Note: the PDK is modified. The flow below ran on IHP SG13G2 with a modified .lib file, in which the cells' delays, pin capacitances and power were randomly rescaled. The results are therefore not those of the original IHP SG13G2. The other PDK files (.lef, .gds, wire RC) are unchanged.

## src/rtl/cmp_pkg.sv

```systemverilog
// Shared definitions for the comparison sequencer: comparator opcodes and FSM states.
package cmp_pkg;

  localparam logic [1:0] OP_EQ  = 2'b00;
  localparam logic [1:0] OP_GT  = 2'b01;
  localparam logic [1:0] OP_LT  = 2'b10;
  localparam logic [1:0] OP_MAX = 2'b11;

  typedef enum logic [1:0] {
    ST_IDLE = 2'd0,
    ST_LOAD = 2'd1,
    ST_SCAN = 2'd2,
    ST_DONE = 2'd3
  } state_e;

endpackage

```

## src/rtl/cmp_operand_buf.sv

```systemverilog
// DEPTH x 4-bit operand register file: synchronous write, combinational read, no reset.
module cmp_operand_buf #(
  parameter int DEPTH = 8,
  parameter int AW    = $clog2(DEPTH)
) (
  input  logic          clk_i,
  input  logic          we_i,
  input  logic [AW-1:0] waddr_i,
  input  logic [3:0]    wdata_i,
  input  logic [AW-1:0] raddr_i,
  output logic [3:0]    rdata_o
);

  logic [3:0] mem_q [DEPTH];

  always_ff @(posedge clk_i) begin
    if (we_i) mem_q[waddr_i] <= wdata_i;
  end

  assign rdata_o = mem_q[raddr_i];

endmodule

```

## src/rtl/compare_sequencer.sv

```systemverilog
// Loads a burst of 4-bit operands while tracking the running maximum through an external
// comparator in MAX mode, then rescans the buffer in EQUAL mode to count copies of the maximum.
module compare_sequencer
  import cmp_pkg::*;
#(
  parameter int DEPTH = 8,
  parameter int CNT_W = $clog2(DEPTH + 1)
) (
  input  logic             clk_i,
  input  logic             rst_ni,
  input  logic             start_i,
  input  logic [CNT_W-1:0] len_i,
  input  logic [3:0]       din_i,
  input  logic             din_valid_i,
  output logic             din_ready_o,
  output logic [7:0]       cmp_number_o,
  output logic [1:0]       cmp_op_o,
  input  logic [9:0]       cmp_f_i,
  output logic             busy_o,
  output logic             done_o,
  output logic [3:0]       max_out_o,
  output logic [CNT_W-1:0] eq_count_o
);

  localparam int AW = $clog2(DEPTH);

  state_e           state_q, state_d;
  logic [CNT_W-1:0] len_q, len_d;
  logic [CNT_W-1:0] idx_q, idx_d;
  logic [CNT_W-1:0] eq_cnt_q, eq_cnt_d;
  logic [CNT_W-1:0] eq_count_q, eq_count_d;
  logic [3:0]       run_max_q, run_max_d;
  logic [3:0]       max_out_q, max_out_d;
  logic             buf_we;
  logic [3:0]       buf_rdata;
  logic             last_idx;
  logic             unused_cmp_f;

  assign unused_cmp_f = ^cmp_f_i[9:4];
  assign last_idx     = (idx_q == len_q - CNT_W'(1));

  cmp_operand_buf #(
    .DEPTH (DEPTH),
    .AW    (AW)
  ) u_buf (
    .clk_i   (clk_i),
    .we_i    (buf_we),
    .waddr_i (idx_q[AW-1:0]),
    .wdata_i (din_i),
    .raddr_i (idx_q[AW-1:0]),
    .rdata_o (buf_rdata)
  );

  always_comb begin
    state_d    = state_q;
    len_d      = len_q;
    idx_d      = idx_q;
    eq_cnt_d   = eq_cnt_q;
    eq_count_d = eq_count_q;
    run_max_d  = run_max_q;
    max_out_d  = max_out_q;
    buf_we     = 1'b0;
    case (state_q)
      ST_IDLE: begin
        if (start_i) begin
          len_d      = (len_i > CNT_W'(DEPTH)) ? CNT_W'(DEPTH) : len_i;
          idx_d      = '0;
          eq_cnt_d   = '0;
          run_max_d  = '0;
          max_out_d  = '0;
          eq_count_d = '0;
          state_d    = (len_i == '0) ? ST_DONE : ST_LOAD;
        end
      end
      ST_LOAD: begin
        if (din_valid_i) begin
          buf_we    = 1'b1;
          run_max_d = cmp_f_i[3:0];
          if (last_idx) begin
            idx_d   = '0;
            state_d = ST_SCAN;
          end else begin
            idx_d = idx_q + CNT_W'(1);
          end
        end
      end
      ST_SCAN: begin
        eq_cnt_d = eq_cnt_q + CNT_W'(cmp_f_i[0]);
        if (last_idx) begin
          max_out_d  = run_max_q;
          eq_count_d = eq_cnt_q + CNT_W'(cmp_f_i[0]);
          state_d    = ST_DONE;
        end else begin
          idx_d = idx_q + CNT_W'(1);
        end
      end
      default: state_d = ST_IDLE;
    endcase
  end

  always_ff @(posedge clk_i or negedge rst_ni) begin
    if (!rst_ni) begin
      state_q    <= ST_IDLE;
      len_q      <= '0;
      idx_q      <= '0;
      eq_cnt_q   <= '0;
      eq_count_q <= '0;
      run_max_q  <= '0;
      max_out_q  <= '0;
    end else begin
      state_q    <= state_d;
      len_q      <= len_d;
      idx_q      <= idx_d;
      eq_cnt_q   <= eq_cnt_d;
      eq_count_q <= eq_count_d;
      run_max_q  <= run_max_d;
      max_out_q  <= max_out_d;
    end
  end

  // Comparator operands are decoded from registered state; only the live DIN passes straight through in LOAD.
  always_comb begin
    din_ready_o  = (state_q == ST_LOAD);
    busy_o       = (state_q != ST_IDLE);
    done_o       = (state_q == ST_DONE);
    cmp_op_o     = OP_EQ;
    cmp_number_o = '0;
    case (state_q)
      ST_LOAD: begin
        cmp_op_o     = OP_MAX;
        cmp_number_o = {run_max_q, din_i};
      end
      ST_SCAN: cmp_number_o = {run_max_q, buf_rdata};
      default: ;
    endcase
  end

  assign max_out_o  = max_out_q;
  assign eq_count_o = eq_count_q;

endmodule
```

## config.mk

```make
export PLATFORM = ihp-sg13g2
export DESIGN_NAME = compare_sequencer
export DESIGN_NICKNAME = d
export VERILOG_FILES = /design/src/rtl/cmp_pkg.sv /design/src/rtl/cmp_operand_buf.sv /design/src/rtl/compare_sequencer.sv
export SDC_FILE = /design/constraint.sdc
export NUM_CORES = 1
export LEC_CHECK = 0
export BUFFER_PORTS_ARGS = -buffer_cell sg13g2_buf_2
export CORE_MARGIN = 20
export CORE_UTILIZATION = 41
export CTS_BUF_LIST = sg13g2_buf_4
export DETAILED_ROUTE_END_ITERATION = 10
export HOLD_SLACK_MARGIN = 0.12
export LIB_FILES = /design/modified/sg13g2_stdcell_typ_1p20V_25C.lib
export SYNTH_ARGS = -nofsm -noshare
export SYNTH_HDL_FRONTEND = slang
export SYNTH_SLANG_ARGS = --single-unit
export TNS_END_PERCENT = 50
```

## constraint.sdc

```tcl
create_clock -name clk_i -period 1.3 [get_ports clk_i]
set_input_delay 0.195 -clock clk_i [delete_from_list [all_inputs] [get_ports clk_i]]
set_output_delay 0.195 -clock clk_i [all_outputs]
set_load 0.05 [all_outputs]
```

## ihp-sg13g2_excerpts/config.mk

```make
# Excerpt of ihp-sg13g2/config.mk
# The design's config.mk overrides what is set with ?=.
export DONT_USE_CELLS += \
sg13g2_lgcp_1 \
sg13g2_sighold \
sg13g2_slgcp_1 \
sg13g2_dfrbp_2
export IO_PLACER_V ?= Metal2
export IO_PLACER_H ?= Metal3
export MIN_ROUTING_LAYER    ?= Metal2
export MAX_ROUTING_LAYER    ?= Metal5
```

## ihp-sg13g2_excerpts/tech.lef

```lef
# Excerpt of ihp-sg13g2/lef/sg13g2_tech.lef
LAYER Metal2
  TYPE ROUTING ;
  DIRECTION VERTICAL ;
  PITCH 0.48 ;
  WIDTH 0.20 ;
END Metal2
LAYER Metal3
  TYPE ROUTING ;
  DIRECTION HORIZONTAL ;
  PITCH 0.42 ;
  WIDTH 0.20 ;
END Metal3
LAYER Metal4
  TYPE ROUTING ;
  DIRECTION VERTICAL ;
  PITCH 0.48 ;
  WIDTH 0.20 ;
END Metal4
LAYER Metal5
  TYPE ROUTING ;
  DIRECTION HORIZONTAL ;
  PITCH 0.42 ;
  WIDTH 0.20 ;
END Metal5
# Excerpt of ihp-sg13g2/lef/sg13g2_stdcell.lef
SITE CoreSite
  CLASS CORE ;
  SIZE 0.48 BY 3.78 ;
END CoreSite
```

## ihp-sg13g2_excerpts/setRC.tcl

```tcl
# Excerpt of ihp-sg13g2/setRC.tcl
# Resistance in kohm and capacitance in pF, per um of wire. Final timing uses extracted values instead.
set_layer_rc -layer Metal2 -resistance 2.53519E-03 -capacitance 1.69121E-04
set_layer_rc -layer Metal3 -resistance 1.54329E-03 -capacitance 1.82832E-04
set_layer_rc -layer Metal4 -resistance 6.31424E-04 -capacitance 1.66454E-04
set_layer_rc -layer Metal5 -resistance 6.84051E-04 -capacitance 8.57431E-05
set_wire_rc -signal -resistance 2.07259E-03 -capacitance 1.73072E-04
set_wire_rc -clock -resistance 2.48603E-03 -capacitance 1.44812E-04
```

## ihp-sg13g2_excerpts/modified/cells.lib

```liberty
/* Modified .lib (not the original IHP SG13G2 values) */
/* Excerpt of the modified library that the flow read. It holds, for a selection of cell families,
   the type with the most instances after synthesis (run 1). It also covers part of the worst setup
   path after layout (run 1). Delay tables are given for some arcs of that path, cut to the rows and
   columns near its slews and loads. Of an arc's conditions, only those that set its delay on the
   path are kept. The other tables are samples, cut to their first index points. Everything else is
   left out. */
/* /design/modified/sg13g2_stdcell_typ_1p20V_25C.lib (modified) */
library (sg13g2_stdcell_typ_1p20V_25C) {
  delay_model : table_lookup;
  capacitive_load_unit (1,pf);
  leakage_power_unit : "1pW";
  time_unit : "1ns";
  voltage_unit : "1V";
  nom_voltage : 1.2;
  power_lut_template (POWER_7x7ds1) {
    variable_1 : input_transition_time;
    variable_2 : total_output_net_capacitance;
  }
  lu_table_template (TIMING_DELAY_7x7ds1) {
    variable_1 : input_net_transition;
    variable_2 : total_output_net_capacitance;
  }
  power_lut_template (passive_POWER_7x1ds1) {
    variable_1 : input_transition_time;
  }
  cell (sg13g2_a22oi_1) {
    area : 10.8486;
    cell_leakage_power : 259.678;
    pin (Y) {
      direction : "output";
      function : "!((A1*A2)+(B1*B2))";
      max_capacitance : 0.3;
      timing () {
        related_pin : "A1";
        timing_sense : negative_unate;
        timing_type : combinational;
        cell_rise (TIMING_DELAY_7x7ds1) {
          index_1 ("0.0186, 0.0966");
          index_2 ("0.001, 0.0234, 0.039");
          values ( \
            "0.0665126, 0.228226, 0.339161", \
            "0.100894, 0.269193, 0.380587" \
          );
        }
      }
    }
    pin (A1) {
      direction : "input";
      capacitance : 0.00245185;
    }
    pin (A2) {
      direction : "input";
      capacitance : 0.0024456;
    }
    pin (B1) {
      direction : "input";
      capacitance : 0.00239992;
    }
    pin (B2) {
      direction : "input";
      capacitance : 0.00238216;
    }
  }
  cell (sg13g2_and2_1) {
    area : 9.072;
    cell_leakage_power : 224.304;
    pin (X) {
      direction : "output";
      function : "(A*B)";
      max_capacitance : 0.3;
      timing () {
        related_pin : "A";
        timing_sense : positive_unate;
        timing_type : combinational;
        cell_rise (TIMING_DELAY_7x7ds1) {
          index_1 ("0.0186, 0.0966");
          index_2 ("0.001, 0.0234");
          values ( \
            "0.0656345, 0.133731", \
            "0.0975023, 0.166563" \
          );
        }
      }
    }
    pin (A) {
      direction : "input";
      capacitance : 0.00205947;
    }
    pin (B) {
      direction : "input";
      capacitance : 0.00205426;
    }
  }
  cell (sg13g2_buf_1) {
    area : 7.2576;
    cell_leakage_power : 179.817;
    pin (X) {
      direction : "output";
      function : "A";
      max_capacitance : 0.3;
    }
    pin (A) {
      direction : "input";
      capacitance : 0.00172018;
    }
  }
  cell (sg13g2_buf_8) {
    area : 23.5872;
    pin (X) {
      direction : "output";
      function : "A";
      max_capacitance : 2.4;
      timing () {
        related_pin : "A";
        timing_sense : positive_unate;
        timing_type : combinational;
        cell_rise (TIMING_DELAY_7x7ds1) {
          index_1 ("0.0186, 0.0966");
          index_2 ("0.001, 0.1872");
          values ( \
            "0.0703967, 0.162176", \
            "0.118035, 0.211296" \
          );
        }
      }
    }
    pin (A) {
      direction : "input";
      capacitance : 0.00650999;
    }
  }
  cell (sg13g2_dfrbpq_1) {
    area : 48.9888;
    cell_leakage_power : 964.875;
    pin (Q) {
      direction : "output";
      function : "IQ";
      max_capacitance : 0.3;
    }
    pin (CLK) {
      direction : "input";
      capacitance : 0.00238192;
      internal_power () {
        rise_power (passive_POWER_7x1ds1) {
          index_1 ("0.0186, 0.0966");
          values ( \
            "0.0117096, 0.0113001" \
          );
        }
      }
    }
    pin (D) {
      direction : "input";
      capacitance : 0.00122087;
    }
    pin (RESET_B) {
      direction : "input";
      capacitance : 0.00437453;
    }
    ff (IQ,IQN) {
      clear : "RESET_B'";
      clocked_on : "CLK";
      next_state : "D";
    }
  }
  cell (sg13g2_dfrbpq_2) {
    area : 50.8032;
    pin (Q) {
      direction : "output";
      function : "IQ";
      max_capacitance : 0.6;
      timing () {
        related_pin : "CLK";
        timing_sense : non_unate;
        timing_type : rising_edge;
        cell_rise (TIMING_DELAY_7x7ds1) {
          index_1 ("0.0186, 0.0966");
          index_2 ("0.001, 0.0468, 0.078");
          values ( \
            "0.175853, 0.251207, 0.296944", \
            "0.215279, 0.290624, 0.336327" \
          );
        }
      }
    }
    pin (CLK) {
      direction : "input";
      capacitance : 0.00238999;
    }
    pin (D) {
      direction : "input";
      capacitance : 0.00122402;
    }
    pin (RESET_B) {
      direction : "input";
      capacitance : 0.00441242;
    }
    ff (IQ,IQN) {
      clear : "RESET_B'";
      clocked_on : "CLK";
      next_state : "D";
    }
  }
  cell (sg13g2_inv_1) {
    area : 5.4432;
    cell_leakage_power : 129.157;
    pin (Y) {
      direction : "output";
      function : "!(A)";
      max_capacitance : 0.3;
      timing () {
        related_pin : "A";
        timing_sense : negative_unate;
        timing_type : combinational;
        cell_rise (TIMING_DELAY_7x7ds1) {
          index_1 ("0.0186, 0.0966");
          index_2 ("0.001, 0.0234");
          values ( \
            "0.0277623, 0.114611", \
            "0.0537751, 0.171962" \
          );
        }
      }
    }
    pin (A) {
      direction : "input";
      capacitance : 0.00286745;
    }
  }
  cell (sg13g2_mux2_1) {
    area : 18.144;
    cell_leakage_power : 458.191;
    pin (X) {
      direction : "output";
      function : "(!S*A0)+(S*A1)";
      max_capacitance : 0.3;
      internal_power () {
        related_pin : "S";
        rise_power (POWER_7x7ds1) {
          index_1 ("0.0186, 0.0966");
          index_2 ("0.001, 0.0234, 0.039");
          values ( \
            "0.0127982, 0.0133349, 0.0133737", \
            "0.0126695, 0.0131789, 0.0132612" \
          );
        }
      }
    }
    pin (A0) {
      direction : "input";
      capacitance : 0.00294738;
    }
    pin (A1) {
      direction : "input";
      capacitance : 0.00305769;
    }
    pin (S) {
      direction : "input";
      capacitance : 0.00535333;
    }
  }
  cell (sg13g2_mux4_1) {
    area : 38.1024;
    pin (X) {
      direction : "output";
      function : "(A0*(!S0*!S1))+(A1*(S0*!S1))+(A2*(!S0*S1))+(A3*(S0*S1))";
      max_capacitance : 0.3;
      timing () {
        related_pin : "S0";
        timing_sense : negative_unate;
        timing_type : combinational;
        when : "(A2 * !A3 * S1)";
        cell_fall (TIMING_DELAY_7x7ds1) {
          index_1 ("0.0186, 0.0966");
          index_2 ("0.001, 0.0234, 0.039");
          values ( \
            "0.187042, 0.264748, 0.303365", \
            "0.225051, 0.302622, 0.341342" \
          );
        }
      }
    }
    pin (A0) {
      direction : "input";
      capacitance : 0.00294934;
    }
    pin (A1) {
      direction : "input";
      capacitance : 0.00292532;
    }
    pin (A2) {
      direction : "input";
      capacitance : 0.00294791;
    }
    pin (A3) {
      direction : "input";
      capacitance : 0.00301338;
    }
    pin (S0) {
      direction : "input";
      capacitance : 0.00874371;
    }
    pin (S1) {
      direction : "input";
      capacitance : 0.00531913;
    }
  }
  cell (sg13g2_nand2b_1) {
    area : 9.072;
    cell_leakage_power : 195.499;
    pin (Y) {
      direction : "output";
      function : "!(!A_N*B)";
      max_capacitance : 0.3;
      timing () {
        related_pin : "A_N";
        timing_sense : positive_unate;
        timing_type : combinational;
        cell_fall (TIMING_DELAY_7x7ds1) {
          index_1 ("0.0186, 0.0966");
          index_2 ("0.001, 0.0234");
          values ( \
            "0.110891, 0.280874", \
            "0.167899, 0.338932" \
          );
        }
      }
    }
    pin (A_N) {
      direction : "input";
      capacitance : 0.00168163;
    }
    pin (B) {
      direction : "input";
      capacitance : 0.00226903;
    }
  }
  cell (sg13g2_nor2_1) {
    area : 7.2576;
    cell_leakage_power : 111.947;
    pin (Y) {
      direction : "output";
      function : "!(A+B)";
      max_capacitance : 0.3;
      timing () {
        related_pin : "A";
        timing_sense : negative_unate;
        timing_type : combinational;
        cell_rise (TIMING_DELAY_7x7ds1) {
          index_1 ("0.0186, 0.0966, 0.174");
          index_2 ("0.001, 0.0234, 0.039");
          values ( \
            "0.0545323, 0.224792, 0.341505", \
            "0.0852938, 0.265252, 0.382357", \
            "0.102008, 0.300555, 0.419154" \
          );
        }
      }
    }
    pin (A) {
      direction : "input";
      capacitance : 0.00234132;
    }
    pin (B) {
      direction : "input";
      capacitance : 0.00224768;
    }
  }
  cell (sg13g2_o21ai_1) {
    area : 9.072;
    cell_leakage_power : 173.497;
    pin (Y) {
      direction : "output";
      function : "!((A1+A2)*B1)";
      max_capacitance : 0.3;
      timing () {
        related_pin : "A2";
        timing_sense : negative_unate;
        timing_type : combinational;
        cell_fall (TIMING_DELAY_7x7ds1) {
          index_1 ("0.0966, 0.174");
          index_2 ("0.001, 0.0234");
          values ( \
            "0.0706991, 0.190677", \
            "0.0850566, 0.223347" \
          );
        }
      }
      internal_power () {
        related_pin : "B1";
        rise_power (POWER_7x7ds1) {
          index_1 ("0.0186, 0.0966, 0.174");
          index_2 ("0.001, 0.0234");
          values ( \
            "0.00289992, 0.00377931", \
            "0.0026373, 0.00337515", \
            "0.0028912, 0.00312745" \
          );
        }
      }
    }
    pin (A1) {
      direction : "input";
      capacitance : 0.0028321;
    }
    pin (A2) {
      direction : "input";
      capacitance : 0.0028061;
    }
    pin (B1) {
      direction : "input";
      capacitance : 0.00269609;
    }
  }
  cell (sg13g2_or2_1) {
    area : 9.072;
    cell_leakage_power : 136.725;
    pin (X) {
      direction : "output";
      function : "(A+B)";
      max_capacitance : 0.3;
      timing () {
        related_pin : "A";
        timing_sense : positive_unate;
        timing_type : combinational;
        cell_rise (TIMING_DELAY_7x7ds1) {
          index_1 ("0.0186, 0.0966, 0.174");
          index_2 ("0.001, 0.0234, 0.039");
          values ( \
            "0.074404, 0.16149, 0.218822", \
            "0.12346, 0.211237, 0.268638", \
            "0.155096, 0.24402, 0.301368" \
          );
        }
      }
    }
    pin (A) {
      direction : "input";
      capacitance : 0.00207375;
    }
    pin (B) {
      direction : "input";
      capacitance : 0.00192958;
    }
  }
  cell (sg13g2_tiehi) {
    area : 7.2576;
    cell_leakage_power : 91.1638;
    pin (L_HI) {
      direction : "output";
      function : "1";
    }
  }
  cell (sg13g2_xnor2_1) {
    area : 14.5152;
    cell_leakage_power : 467.441;
    pin (Y) {
      direction : "output";
      function : "!(A^B)";
      max_capacitance : 0.3;
      timing () {
        related_pin : "A";
        timing_sense : non_unate;
        timing_type : combinational;
        cell_rise (TIMING_DELAY_7x7ds1) {
          index_1 ("0.0186, 0.0966");
          index_2 ("0.001, 0.0234, 0.039");
          values ( \
            "0.0859458, 0.294536, 0.436628", \
            "0.129462, 0.345361, 0.488029" \
          );
        }
      }
    }
    pin (A) {
      direction : "input";
      capacitance : 0.00393525;
    }
    pin (B) {
      direction : "input";
      capacitance : 0.00356182;
    }
  }
}
```

The following results are with the modified .lib, not the original.
# Yosys cells after proc, flatten, opt, wreduce, memory -nomap -nowiden
# Memories as Yosys holds them, arrays and structs flattened.
# Cells that the tools add are included.
# classes
n_lt_le_gt_ge	1
mux	25
n_eq_ne	9
add_sub_neg	3
n_reduce_logical	12
# op_table
op	count
$mux W4	8
$pmux W4 S2	4
$pmux W8 S2	1
$mux W2	6
$pmux W4 S3	1
$ne A2 B2 Y1 const B	4
$reduce_and A4 Y1	2
$pmux W2 S3	1
$reduce_and A3 Y1	2
$reduce_bool A2 Y1	3
$add A4 B1 Y4	1
$add A4 B1 Y4 const B	1
$eq A2 B2 Y1 const B	2
$eq A4 B4 Y1	1
$gt A4 B4 Y1 const B	1
$logic_not A4 Y1	1
$mux W1	4
$reduce_and A2 Y1	2
$sub A4 B1 Y4 const B	1
$reduce_bool A3 Y1	1
$eq A2 B1 Y1 const B	1
$logic_not A2 Y1	1
$ne A2 B1 Y1 const B	1
# word_totals
register_bits	26
n_memories	1
ram_bits	32
output_inout_bits	21
# memory_table
name	depth	word_bits	read_ports	rd_ports_with_merged_regs	write_ports	line_no	text
u_buf.mem_q	8	4	1	0	1	cmp_operand_buf.sv:14	logic [3:0] mem_q [DEPTH];

# Logic depth before layout (Yosys ltp)
# Gate-level depths: netlist (run 1).
# logic_depth
ltp_word	5
depth_mapped	8
ltp_nobuf	5

# By module
# Synthesis (run 1) repeated with hierarchy kept, for this count alone.
# unflattened
hier_cells	280
area_unflattened_um2	5440.9
# modules_own_cells
mod	n_inst	area_per_inst_um2	cells_each	seq_area_each_um2
cmp_operand_buf	1	2739.7	98	1567.6
compare_sequencer	1	2701.2	182	1273.7

# Worst setup path before layout (run 1)
# No wires, ideal clock.
# synth_timing
path_type	register -> output
from	reg state_q[0]
to	out cmp_number_o[4]
stages_incl_launch_ff	6
setup_slack_ps	-422
arrival_time_ps	1527
path_cell_list	dfrbpq_1 > buf_4 > inv_1 > nor2_1 > nand2b_1 > and2_1
# synth_via
elab_chain_cells	2
word_cells_on_any_way	3
cone_classes	eq/ne (2); mux (1)
# synth_lines
element	line_no	text
from (decl)	compare_sequencer.sv:27	state_e state_q, state_d;
from (signal assigned)	compare_sequencer.sv:111	state_q <= state_d;
$eq A2 B1 Y1	n/a	
via din_ready_o	compare_sequencer.sv:15	output logic din_ready_o,
$pmux W8 S2	compare_sequencer.sv:128	case (state_q)
to (decl)	compare_sequencer.sv:16	output logic [7:0] cmp_number_o,
# The timed path passes the listed nets, and every way through them passes these cells.

# Final worst setup path (run 1)
# layout_timing
from	reg idx_q[0]
to	out cmp_number_o[2]
# layout_via
elab_chain_cells	2
# layout_lines
element	line_no	text
from (decl)	compare_sequencer.sv:29	logic [CNT_W-1:0] idx_q, idx_d;
from (signal assigned)	compare_sequencer.sv:113	idx_q <= idx_d;
$mem_v2 Z8 W4	n/a	
$pmux W8 S2	compare_sequencer.sv:128	
# No other way between the ends.

# Use of the excerpt's cells after synthesis (run 1)
# synth_cells_by_type
cell	count	total_area_um2
dfrbpq_1	58	2841.4
mux2_1	41	743.9
o21ai_1	17	154.2
and2_1	15	136.1
nand2b_1	13	117.9
a22oi_1	11	119.3
buf_1	11	79.8
inv_1	10	54.4
mux4_1	8	304.8
buf_8	5	117.9
xnor2_1	5	72.6
nor2_1	4	29.0
or2_1	2	18.1
tiehi	1	7.3
other types (21)	63	704.0
all cells	264	5500.8

# Worst setup path after layout (run 1), arc by arc
# With extracted wires. A load is pins plus wire; the timer also models wire resistance, so a delay can differ from the table's value at that load.
# layout_path_start
path_type	register -> output
launch_clock_arrival_ns	0.3325
# layout_path_arcs
cell	pins	edges	wire_delay_in_ns	input_transition_ns	fanout	load_pF	arc_delay_ns	t_out_ns
dfrbpq_2	CLK->Q	rise->rise	0.0000	0.0472	4	0.0341	0.2442	0.5766
buf_8	A->X	rise->rise	0.0009	0.0838	4	0.0445	0.1316	0.7091
mux4_1	S0->X	rise->fall	0.0009	0.0462	1	0.0070	0.2213	0.9313
nand2b_1	A_N->Y	fall->fall	0.0001	0.0470	1	0.0031	0.1474	1.0788
o21ai_1	B1->Y	fall->rise	0.0000	0.0717	1	0.0085	0.0821	1.1610
o21ai_1	A2->Y	rise->fall	0.0001	0.1330	1	0.0100	0.1292	1.2903
buf_8	A->X	fall->fall	0.0002	0.0989	1	0.0550	0.1510	1.4415
# layout_path_end
arrival_time_ns	1.4427
t_required_ns	1.1050
setup_slack_ns	-0.3377

The following results are with the modified .lib, not the original.
==> out/qor.csv, run 1 <==
stage,metric,value,unit
cells_and_area,fraction of layout cells with a size suffix above 1,0.260,
critical_path,CP max FO,4,
global_route,via count of the first global-routing pass,2466,
logic_synthesis,"Top FF cell, synth",dfrbpq_1,
critical_path,Worst Path Arrival,1.44,ns
cts,CTS tree,done,
min_path,Min-Delay Path Class,input port to flip-flop,
critical_path,worst-path cell chain,"buf_8, mux4_1, nand2b_1, o21ai_1, o21ai_1, buf_8",
detailed_routing,vias after detailed routing,2339,
logic_synthesis,Post-Synthesis Cells,264,
die,Core Area,12600,um^2
logic_synthesis,Synth warnings,1,
global_route,initial antenna violation count,0,
logic_synthesis,Synth cell types,35,
cts,clock tree root buffer cell,buf_4,
critical_path,type of the worst setup path,flip-flop to output port,
logic_synthesis,Synth Area per Inst,20.8,um^2
logic_synthesis,Synth Register Bits,58,
global_route,total grt overflow,0,
outcome,outcome,"finished, violations left",
critical_path,Worst Path Buf+Inv,2,
critical_path,critical path's top delay family,buffers and inverters,
cells_and_area,"Core Util, Final",0.567,
critical_path,CP endpoint kind,output port,
placement,Final HPWL DP,7240,um
pwr,P per Cell Area,1200,nW/um^2
detailed_routing,drt wl/cell,24.8,um
placement,global placement routability congestion,0.493,
cells_and_area,n_diodes,0,
die,Initial Utilization,0.436,
cts,clk slew on worst S/H paths,0.05,ns
die,io pins,43,
placement,PortBufs,36,
die,TAP cells,0,
detailed_routing,# DRC,0,
sta,fin. max-slew vios,0,
sta,final setup vio count,25,
global_route,largest net degree at the start of global routing,17,
cts,H-tree lvl count,4,
cts,CTS Buf Count,17,
sta,RSZ-0062 raised after global routing,true,
cts,Clock Latency Late Sink,0.34,ns
sta,Tightest Pin Transition,0.290,ns
sta,max-fanout violation count,1,
critical_path,Worst EP required,1.11,ns
sta,Worst slew margin,0.884,
outcome,failing checks,"max-fanout violations, negative setup slack",
cells_and_area,Layout area overhead,30.1,%
pwr,Tot Pwr,8.57,mW
sta,Final WS setup,-0.338,ns
global_route,first-pass GRT wire length,15600,um
global_route,Total Routing Usage GR,0.0582,
sta,final hold vios,0,
critical_path,slowest cell on the critical path,dfrbpq_2,
pwr,P_leak,633,nW
pwr,VDD IR max,11.1,mV
sta,fmax,611,MHz
die,Cell Rows,29,
die,die footprint,24300,um^2
detailed_routing,Vias/cell,5.73,
detailed_routing,1st-iter DRT viols,59,
cts,clk buf depth,2,
die,Die Wd,156,um
run,max-cap violation count,0,
die,Die Ht,156,um
detailed_routing,drt first pass iters,4,
logic_synthesis,Mapped Area,5500,um^2
sta,Worst Skew,0.00803,ns
logic_synthesis,share of the yosys chip area belonging to registers,0.517,
cells_and_area,nets,426,
sta,Period minus WS final,1.64,ns
detailed_routing,WL final,10100,um
cts,TritonCTS Sinks,58,
critical_path,Startpoint Class,flip-flop,
sta,Tcrit/Tclk final,1.26,
detailed_routing,antenna-violating nets left,0,
critical_path,Crit path largest cell delay,0.24,ns
==> final timing paths <==
| check | start | slack [ns] | depth (start not counted) | end |
|---|---|---|---|---|
| hold / removal | cmp_f_i[0] | 0.14 | 3 | run_max_q[0] |
| setup / recovery | idx_q[0] | -0.34 | 6 | cmp_number_o[2] |
| hold reg to reg | u_buf.mem_q[3][3] | 0.33 | 1 | u_buf.mem_q[3][3] |
| min in group asynchronous | rst_ni | 0.57 | 2 | eq_count_o[2] |
| max in group asynchronous | rst_ni | 0.38 | 3 | eq_cnt_q[2] |
| setup reg to reg | state_q[1] | -0.17 | 7 | idx_q[1] |
==> power breakdown <==
group,internal [mW],switching [mW]
Combinational,2.43,1.22
Clock,0.739,0.401
Sequential,3.52,0.262
Total,6.70,1.88
==> repair_timing <==
| action | in CTS | in global routing |
|---|---|---|
| pin swaps | 12 | 9 |
| gates cloned | 0 | 0 |
| setup buffers | 4 | 2 |
| gates resized for setup | 51 | 15 |
| hold buffers | 9 | 0 |
| endpoints found under the hold margin | 11 | 0 |
| endpoints found under the setup margin | 58 | 59 |
==> layout by cell type (no fill, tap or decap), types with 3 or more instances in the layout <==
master | synthesis | layout
dfrbpq_1 | 58 | 52
mux2_1 | 41 | 41
buf_1 | 11 | 40
buf_2 | 3 | 33
tiehi | 1 | 32
buf_8 | 5 | 24
buf_4 | 3 | 23
o21ai_1 | 17 | 17
inv_1 | 10 | 15
nand2_1 | 13 | 13
nand2b_1 | 13 | 12
and2_1 | 15 | 11
a22oi_1 | 11 | 11
dlygate4sd3_1 | 0 | 9
mux4_1 | 8 | 8
a21o_1 | 8 | 8
nand3_1 | 7 | 7
dfrbpq_2 | 0 | 6
xnor2_1 | 5 | 5
and2_2 | 0 | 4
nand4_1 | 4 | 4
nand2b_2 | 2 | 3
nor3_2 | 3 | 3
nor3_1 | 3 | 3
==> sequential cells by signal, indices dropped and copies added (netlist names) <==
signal,cells
u_buf.mem_q,32
run_max_q,4
state_q,2
idx_q,4
max_out_o,4
eq_cnt_q,4
len_q,4
eq_count_o,4
==> layout make-up <==
| class | count | area, um^2 |
|---|---|---|
| Clock buffer | 17 | 247 |
| Clock inverter | 6 | 32.7 |
| Fill cell | 681 | 5470 |
| Inverter | 11 | 63.5 |
| Multi-Input combinational cell | 172 | 2340 |
| Sequential cell | 58 | 2850 |
| Tie cell | 32 | 232 |
| Timing Repair Buffer | 112 | 1390 |
==> logic make-up (layout without fill, tap and decap cells) <==
family | Yosys count | count (layout) | share of synthesized area
AOI/OAI and AO/OA | 38 | 38 | 0.0725
xor gates and xnor gates | 5 | 5 | 0.0132
buffers and inverters | 33 | 146 | 0.0600
DFF | 58 | 58 | 0.517
muxes | 50 | 50 | 0.194
other | 1 | 32 | 0.00132
and+or+nand+nor | 79 | 79 | 0.142
==> through the flow <==
stage          instance area, um^2  instances  hold slack (ns)  setup slack [ns]  TNS (ns)
2_1_floorplan                 5820        295            0.297           -0.0305    -0.307
3_3_place_gp                  6280        371            0.304            -0.110     -3.11
3_5_place_dp                  6280        371            0.305            -0.153     -3.54
4_1_cts                       7050        406            0.122            -0.361     -3.46
5_1_grt                       7160        408            0.124            -0.443     -7.36
6_report                      7160        408            0.142            -0.338     -4.03
==> cell usage after synthesis (2+ instances only) <==
cell type,number,area share
buf_8,5,0.021
nand2_1,13,0.017
nand4_1,4,0.0079
and3_1,3,0.0069
mux4_1,8,0.055
o21ai_1,17,0.028
nor2b_1,2,0.0033
or2_1,2,0.0033
buf_2,3,0.0049
a22oi_1,11,0.022
nor3_1,3,0.0049
nand2b_2,2,0.0053
nand3b_1,2,0.0046
a21o_1,8,0.018
nor3_2,3,0.0089
nor4_2,2,0.0079
dfrbpq_1,58,0.52
nand3_1,7,0.012
buf_1,11,0.015
nor2_1,4,0.0053
xnor2_1,5,0.013
inv_1,10,0.0099
mux2_1,41,0.14
buf_4,3,0.0079
nand2b_1,13,0.021
and2_1,15,0.025
==> metal layers <==
metal	vias to the layer above	share of wire	global-route usage	routed length (um)
Metal1	1240	-	-	-
Metal4	0	0.015	0	148
Metal2	1065	0.55	0.147	5580
Metal3	34	0.43	0.0921	4400
Metal5	-	0	0	0
==> tightest hold or removal path: stages <==
cell	delay [ns]
buf_2	0.10
a22oi_1	0.10
inv_1	0.05
No activity file was read; power rests on OpenSTA's default activity.
==> run 2, diff against run 1 <==
--- a/config.mk
+++ b/config.mk
@@ -5,6 +5,7 @@
 export SDC_FILE = /design/constraint.sdc
 export NUM_CORES = 1
 export LEC_CHECK = 0
+export ABC_AREA = 1
 export BUFFER_PORTS_ARGS = -buffer_cell sg13g2_buf_2
 export CORE_MARGIN = 20
 export CORE_UTILIZATION = 41
==> constraint.sdc (replaced) <==
create_clock -name clk_i -period 1.46 [get_ports clk_i]
set_input_delay 0.219 -clock clk_i [delete_from_list [all_inputs] [get_ports clk_i]]
set_output_delay 0.219 -clock clk_i [all_outputs]
set_load 0.05 [all_outputs]
The following results are with the modified .lib, not the original.
==> run 2 against run 1 <==
Net effect: the flow still finishes with violations (max-fanout violations, negative setup slack); worst setup slack better by 0.068 ns; clock power is 11% lower; global-route usage increased by 0.42 points; sequential power shrank 14%; design area decreased by 3.2%; count of clock-buffer cells in the layout unchanged; via count up 18%; sequential cell count unchanged.
==> out/qor.csv, run 2 <==
stage,metric,value,unit
outcome,outcome,"finished, violations left",
outcome,failing checks,"max-fanout violations, negative setup slack",
critical_path,cells on worst reg2reg path,11,
detailed_routing,1st-iter DRT viols,142,
logic_synthesis,Post-Synthesis Cells,370,
global_route,global-route Metal4 utilization,0,
sta,fmax,578,MHz
detailed_routing,vias after detailed routing,2763,
global_route,via count of the first global-routing pass,2753,
sta,Worst slew margin,0.870,
critical_path,Startpoint Class,flip-flop,
cts,CTS tree,done,
global_route,first-pass GRT wire length,16900,um
pwr,P_leak,619,nW
logic_synthesis,top-count cell post-synth,nor2_1,
critical_path,CP most frequent cell,o21ai_1,
global_route,largest net degree at the start of global routing,17,
placement,Final HPWL DP,8110,um
critical_path,CP max FO,7,
global_route,total grt overflow,0,
min_path,hold depth,3,
logic_synthesis,Synth cell types,25,
critical_path,R2R Path Start,idx_q[1],
cells_and_area,most flop-heavy register,u_buf.mem_q,
detailed_routing,antenna-violating nets left,0,
detailed_routing,drt wl/cell,20.9,um
cells_and_area,"commonest non-fill, non-tap cell in the layout",nor2_1,
critical_path,Crit path largest cell delay,0.25,ns
placement,Placement Setup Slack,-0.0254,ns
sta,RSZ-0062 raised after global routing,true,
sta,Period minus WS final,1.73,ns
min_path,Min-Delay Path Class,input port to flip-flop,
cells_and_area,fraction of layout cells with a size suffix above 1,0.214,
placement,PortBufs,36,
detailed_routing,WL final,10700,um
global_route,grt peak-use layer,Metal2,
die,die footprint,24200,um^2
logic_synthesis,largest area contributor in the netlist,dfrbpq_1,
logic_synthesis,Synth Area per Inst,14.8,um^2
cts,clk buf depth,2,
cts,CTS Buf Count,17,
die,TAP cells,0,
detailed_routing,drt first pass iters,4,
critical_path,worst setup path startpoint,idx_q[1],
sta,final hold vios,0,
cells_and_area,n_diodes,0,
logic_synthesis,"top cells by count, synth","nor2_1, dfrbpq_1, o21ai_1, inv_1, nand2_1",
die,Core Area,12600,um^2
die,io pins,43,
critical_path,Worst Path Arrival,1.51,ns
cts,clock tree root buffer cell,buf_4,
placement,global placement routability congestion,0.492,
cts,clk slew on worst S/H paths,0.05,ns
global_route,GR Layer Usage Metal2,0.153,
cts,Clock Latency Late Sink,0.34,ns
die,Initial Utilization,0.433,
detailed_routing,Vias/cell,5.42,
global_route,initial antenna violation count,0,
logic_synthesis,Synth warnings,1,
sta,final setup vio count,6,
cells_and_area,"Core Util, Final",0.549,
cts,H-tree lvl count,4,
global_route,routing usage on Metal3,0.103,
sta,Tightest Pin Transition,0.326,ns
cells_and_area,most frequent cells in the layout,"nor2_1, o21ai_1, dfrbpq_1, inv_1, buf_2",
pwr,VDD IR max,16.4,mV
pwr,P per Cell Area,1010,nW/um^2
die,Die Ht,156,um
min_path,Hold Startpoint,din_i[1],
run,max-cap violation count,0,
sta,Final WS setup,-0.270,ns
critical_path,CP endpoint kind,output port,
logic_synthesis,share of the yosys chip area belonging to registers,0.519,
cells_and_area,Layout area overhead,26.7,%
die,Cell Rows,29,
logic_synthesis,Yosys top cell area share,0.519,
sta,max-fanout violation count,1,
critical_path,type of the worst setup path,flip-flop to output port,
sta,fin. max-slew vios,0,
logic_synthesis,Synth Register Bits,58,
critical_path,Worst EP required,1.24,ns
cells_and_area,nets,528,
logic_synthesis,Mapped Area,5470,um^2
sta,Worst Skew,0.00962,ns
logic_synthesis,Synth area leaders,"dfrbpq_1, nor2_1, o21ai_1",
sta,Tcrit/Tclk final,1.18,
cells_and_area,flip-flop count of the largest register after layout,32,
cts,TritonCTS Sinks,58,
logic_synthesis,"Top FF cell, synth",dfrbpq_1,
critical_path,slowest cell on the critical path,dfrbpq_2,
die,Die Wd,156,um
critical_path,worst-path cell chain,"inv_8, nor2_2, a221oi_1, o21ai_1, nand2_1, o21ai_1, buf_8",
global_route,Total Routing Usage GR,0.0625,
detailed_routing,# DRC,0,
[run 2: cell types whose count changed after synthesis, sizes merged, moves of 10 or more]
| cell | previous run | this run |
|---|---|---|
| a21oi | 1 | 23 |
| and2 | 15 | 4 |
| buf | 22 | 12 |
| inv | 11 | 49 |
| mux2 | 42 | 0 |
| nand2 | 13 | 38 |
| nand2b | 15 | 1 |
| nor2 | 4 | 87 |
| nor3 | 6 | 19 |
| o21ai | 17 | 55 |
[run 2: cell type report]
class,count,area (um^2)
fillers,750,5700
flip-flops and latches,58,2850
multi-input cells,250,2240
repair buffers,98,1040
inverters,49,290
clock buffers,17,247
tie cells,32,232
clock inverters,6,32.7
[run 2: final timing paths]
kind	to	slack [ns]
setup / recovery	cmp_number_o[3]	-0.27
hold / removal	u_buf.mem_q[4][1]	0.14
setup reg to reg	eq_count_o[0]	0
hold reg to reg	u_buf.mem_q[1][2]	0.34
max in group asynchronous	idx_q[1]	0.50
min in group asynchronous	eq_count_o[3]	0.60
[run 2: metrics by stage]
step | TNS (ns) | cell area, um^2 | hold slack [ns] | power, mW | std cells
after global placement | 0 | 6190 | 0.320 | 5.58 | 465
after detailed placement | -0.0907 | 6190 | 0.326 | 5.62 | 465
after floorplan | -0.00475 | 5720 | 0.299 | 4.91 | 401
after CTS | -1.92 | 6690 | 0.120 | 6.85 | 498
after global routing | -2.96 | 6930 | 0.122 | 7.37 | 510
final | -1.03 | 6930 | 0.135 | 7.00 | 510
[run 2: kinds of logic (layout without fill, tap and decap cells)]
group | Yosys count | after routing | share of synthesized area
AOI/OAI and AO/OA | 89 | 89 | 0.156
xor gates and xnor gates | 3 | 3 | 0.00796
buffers and inverters | 61 | 170 | 0.0743
DFF | 58 | 58 | 0.519
other | 1 | 32 | 0.00133
and+or+nand+nor | 158 | 158 | 0.241
[run 2: critical path: cells and delay by family, from the launching register on]
kind            cells  cell delay [ns]
buf+inv             2             0.22
simple gates        2             0.29
compound gates      3             0.42
flops               1             0.25
[run 2: layer usage]
layer	vias to the layer above	wire length, um
Metal1	1498	-
Metal2	1205	5540
Metal3	60	4840
Metal4	0	294
Metal5	-	0
[run 2: repair_timing]
action | 4_1_cts | 5_1_grt
endpoints found under the setup margin | 30 | 49
endpoints found under the hold margin | 7 | 2
pin swaps | 4 | 13
hold buffers | 7 | 2
resized for setup | 19 | 29
setup buffers | 3 | 11
[run 2: report_power, final]
| part | switching [mW] | total (mW) | internal (mW) |
|---|---|---|---|
| sequential | 0.174 | 3.25 | 3.08 |
| combinational | 1.43 | 2.74 | 1.31 |
| clock | 0.350 | 1.01 | 0.658 |
==> run 3, diff against run 2 <==
--- a/config.mk
+++ b/config.mk
@@ -8,7 +8,7 @@
 export ABC_AREA = 1
 export BUFFER_PORTS_ARGS = -buffer_cell sg13g2_buf_2
 export CORE_MARGIN = 20
-export CORE_UTILIZATION = 41
+export CORE_UTILIZATION = 30
 export CTS_BUF_LIST = sg13g2_buf_4
 export DETAILED_ROUTE_END_ITERATION = 10
 export HOLD_SLACK_MARGIN = 0.12
The following results are with the modified .lib, not the original.
==> run 3 against run 2 <==
Net effect: the run still ends with max-fanout violations, negative setup slack unresolved; worst hold slack better by 0.017 ns; clock skew down 0.0031 ns; critical path type unchanged; critical endpoint is now cmp_number_o[0]; power up 6.7%.
==> out/qor.csv, run 3 (synthesis gave the netlist of run 2 again) <==
stage,metric,value,unit
outcome,outcome,"finished, violations left",
outcome,failing checks,"max-fanout violations, negative setup slack",
sta,Tightest Pin Transition,0.303,ns
cells_and_area,most flop-heavy register,u_buf.mem_q,
sta,Worst Skew,0.00648,ns
die,Die Ht,175,um
detailed_routing,antenna-violating nets left,0,
cts,H-tree lvl count,4,
pwr,P_leak,1110,nW
sta,max-fanout violation count,1,
placement,Placement Setup Slack,-0.0167,ns
sta,final setup vio count,28,
cells_and_area,"Core Util, Final",0.410,
global_route,via count of the first global-routing pass,2825,
global_route,total grt overflow,0,
sta,final hold vios,0,
critical_path,CP endpoint kind,output port,
die,Cell Rows,35,
pwr,Tot Pwr,7.46,mW
sta,Worst slew margin,0.879,
critical_path,type of the worst setup path,flip-flop to output port,
cts,CTS tree,done,
global_route,Total Routing Usage GR,0.0482,
detailed_routing,WL final,11000,um
critical_path,CP max FO,6,
global_route,initial antenna violation count,0,
placement,PortBufs,36,
cells_and_area,nets,531,
critical_path,Startpoint Class,flip-flop,
cells_and_area,n_diodes,0,
sta,fin. max-slew vios,0,
sta,Period minus WS final,1.75,ns
placement,global placement routability congestion,0.487,
die,Core Area,17800,um^2
cts,Clock Latency Late Sink,0.34,ns
cells_and_area,flip-flop count of the largest register after layout,32,
min_path,Min-Delay Path Class,input port to flip-flop,
cts,clk slew on worst S/H paths,0.05,ns
cts,clock tree root buffer cell,buf_4,
detailed_routing,1st-iter DRT viols,105,
die,Die Wd,175,um
cts,clk buf depth,2,
placement,Final HPWL DP,8120,um
pwr,switching fraction of total power,0.271,
die,io pins,43,
critical_path,Worst EP required,1.24,ns
pwr,P per Cell Area,1020,nW/um^2
detailed_routing,drt wl/cell,21.4,um
die,TAP cells,0,
sta,fmax,571,MHz
pwr,VDD IR max,13.5,mV
pwr,Cell Int Power,5.44,mW
cells_and_area,fraction of layout cells with a size suffix above 1,0.244,
pwr,part of the power in registers,0.439,
detailed_routing,# DRC,0,
pwr,Comb pwr share,0.426,
die,die footprint,30600,um^2
cells_and_area,final instance area,7280,um^2
global_route,largest net degree at the start of global routing,17,
cells_and_area,"commonest non-fill, non-tap cell in the layout",nor2_1,
detailed_routing,Vias/cell,5.42,
run,max-cap violation count,0,
pwr,Sw Pwr,2.02,mW
placement,instance area at placement,6180,um^2
detailed_routing,drt first pass iters,4,
global_route,first-pass GRT wire length,17000,um
sta,RSZ-0062 raised after global routing,true,
sta,Final WS setup,-0.293,ns
pwr,part of the power in the clock network,0.135,
cells_and_area,Layout area overhead,33.1,%
die,Initial Utilization,0.308,
cells_and_area,Fillers,1111,
cts,TritonCTS Sinks,58,
critical_path,Worst Path Arrival,1.53,ns
cells_and_area,most frequent cells in the layout,"nor2_1, o21ai_1, dfrbpq_1, inv_1, buf_1",
cts,CTS Buf Count,17,
sta,Tcrit/Tclk final,1.20,
detailed_routing,vias after detailed routing,2782,
==> run 3: cell types whose count changed in the layout (fill, tap and decap cells not counted), moves of 4 or more <==
| cell | change |
|---|---|
| buf_8 | +8 |
| buf_2 | -10 |
| nand2_1 | -5 |
| nand2_2 | +5 |
| buf_16 | +4 |
==> run 3: area by class of cell <==
type | instances | area (um^2) | area share
multi-input combinational | 250 | 2300 | 0.316
tie | 32 | 232 | 0.0319
timing repair buffer | 101 | 1320 | 0.182
clock inverter | 6 | 32.7 | 0.00448
clock buffer | 17 | 247 | 0.0339
inverter | 49 | 298 | 0.0409
sequential | 58 | 2850 | 0.391
==> run 3: timing repair <==
item | 4_1_cts | 5_1_grt
gates resized for setup | 42 | 42
hold buffers | 6 | 4
setup buffers | 3 | 15
endpoints found under the hold margin | 6 | 8
endpoints found under the setup margin | 18 | 59
pin swaps | 5 | 15
==> run 3: worst paths after layout <==
check | startpoint | to | slack [ns] | cells after the start
worst max-delay path | idx_q[1] | cmp_number_o[0] | -0.29 | 8
worst min-delay path | din_i[2] | u_buf.mem_q[3][2] | 0.15 | 3
worst max register to register | idx_q[1] | max_out_o[2] | -0.11 | 12
worst min register to register | u_buf.mem_q[5][1] | u_buf.mem_q[5][1] | 0.34 | 2
max in group asynchronous | rst_ni | state_q[0] | 0.47 | 3
min in group asynchronous | rst_ni | run_max_q[2] | 0.61 | 2
==> run 3: power by group through the flow <==
stage          sequential [mW]  combinational (mW)  clock [mW]
2_1_floorplan             3.41                1.50           0
3_3_place_gp              3.28                2.29           0
3_5_place_dp              3.29                2.35           0
4_1_cts                   3.27                2.80        1.02
5_1_grt                   3.33                3.43        1.10
6_report                  3.28                3.18        1.01
==> run 3: worst max-delay path: stages (launching register included) <==
cell and delay [ns]:
dfrbpq_2 0.24, inv_8 0.04, nor2_2 0.15, buf_2 0.16, buf_1 0.10, a21o_1 0.12, a221oi_1 0.05, o21ai_1 0.16
buf_8 0.16
==> run 3: routing by layer <==
metal | up-vias | routed length (um) | part of all wire | GRT usage
Metal1 | 1501 | - | - | -
Metal4 | 4 | 254 | 0.023 | 0
Metal3 | 60 | 4600 | 0.42 | 0.0788
Metal5 | - | 46 | 0.0042 | 0
Metal2 | 1217 | 6060 | 0.55 | 0.119
==> run 3: metrics by stage <==
step                      hold WS [ns]   TNS, ns  instances
after floorplan                  0.299  -0.00475        401
after global placement           0.316   -0.0103        463
after detailed placement         0.324   -0.0437        463
after CTS                        0.122     -1.15        494
after global routing             0.122     -7.74        513
final                            0.152     -2.16        513
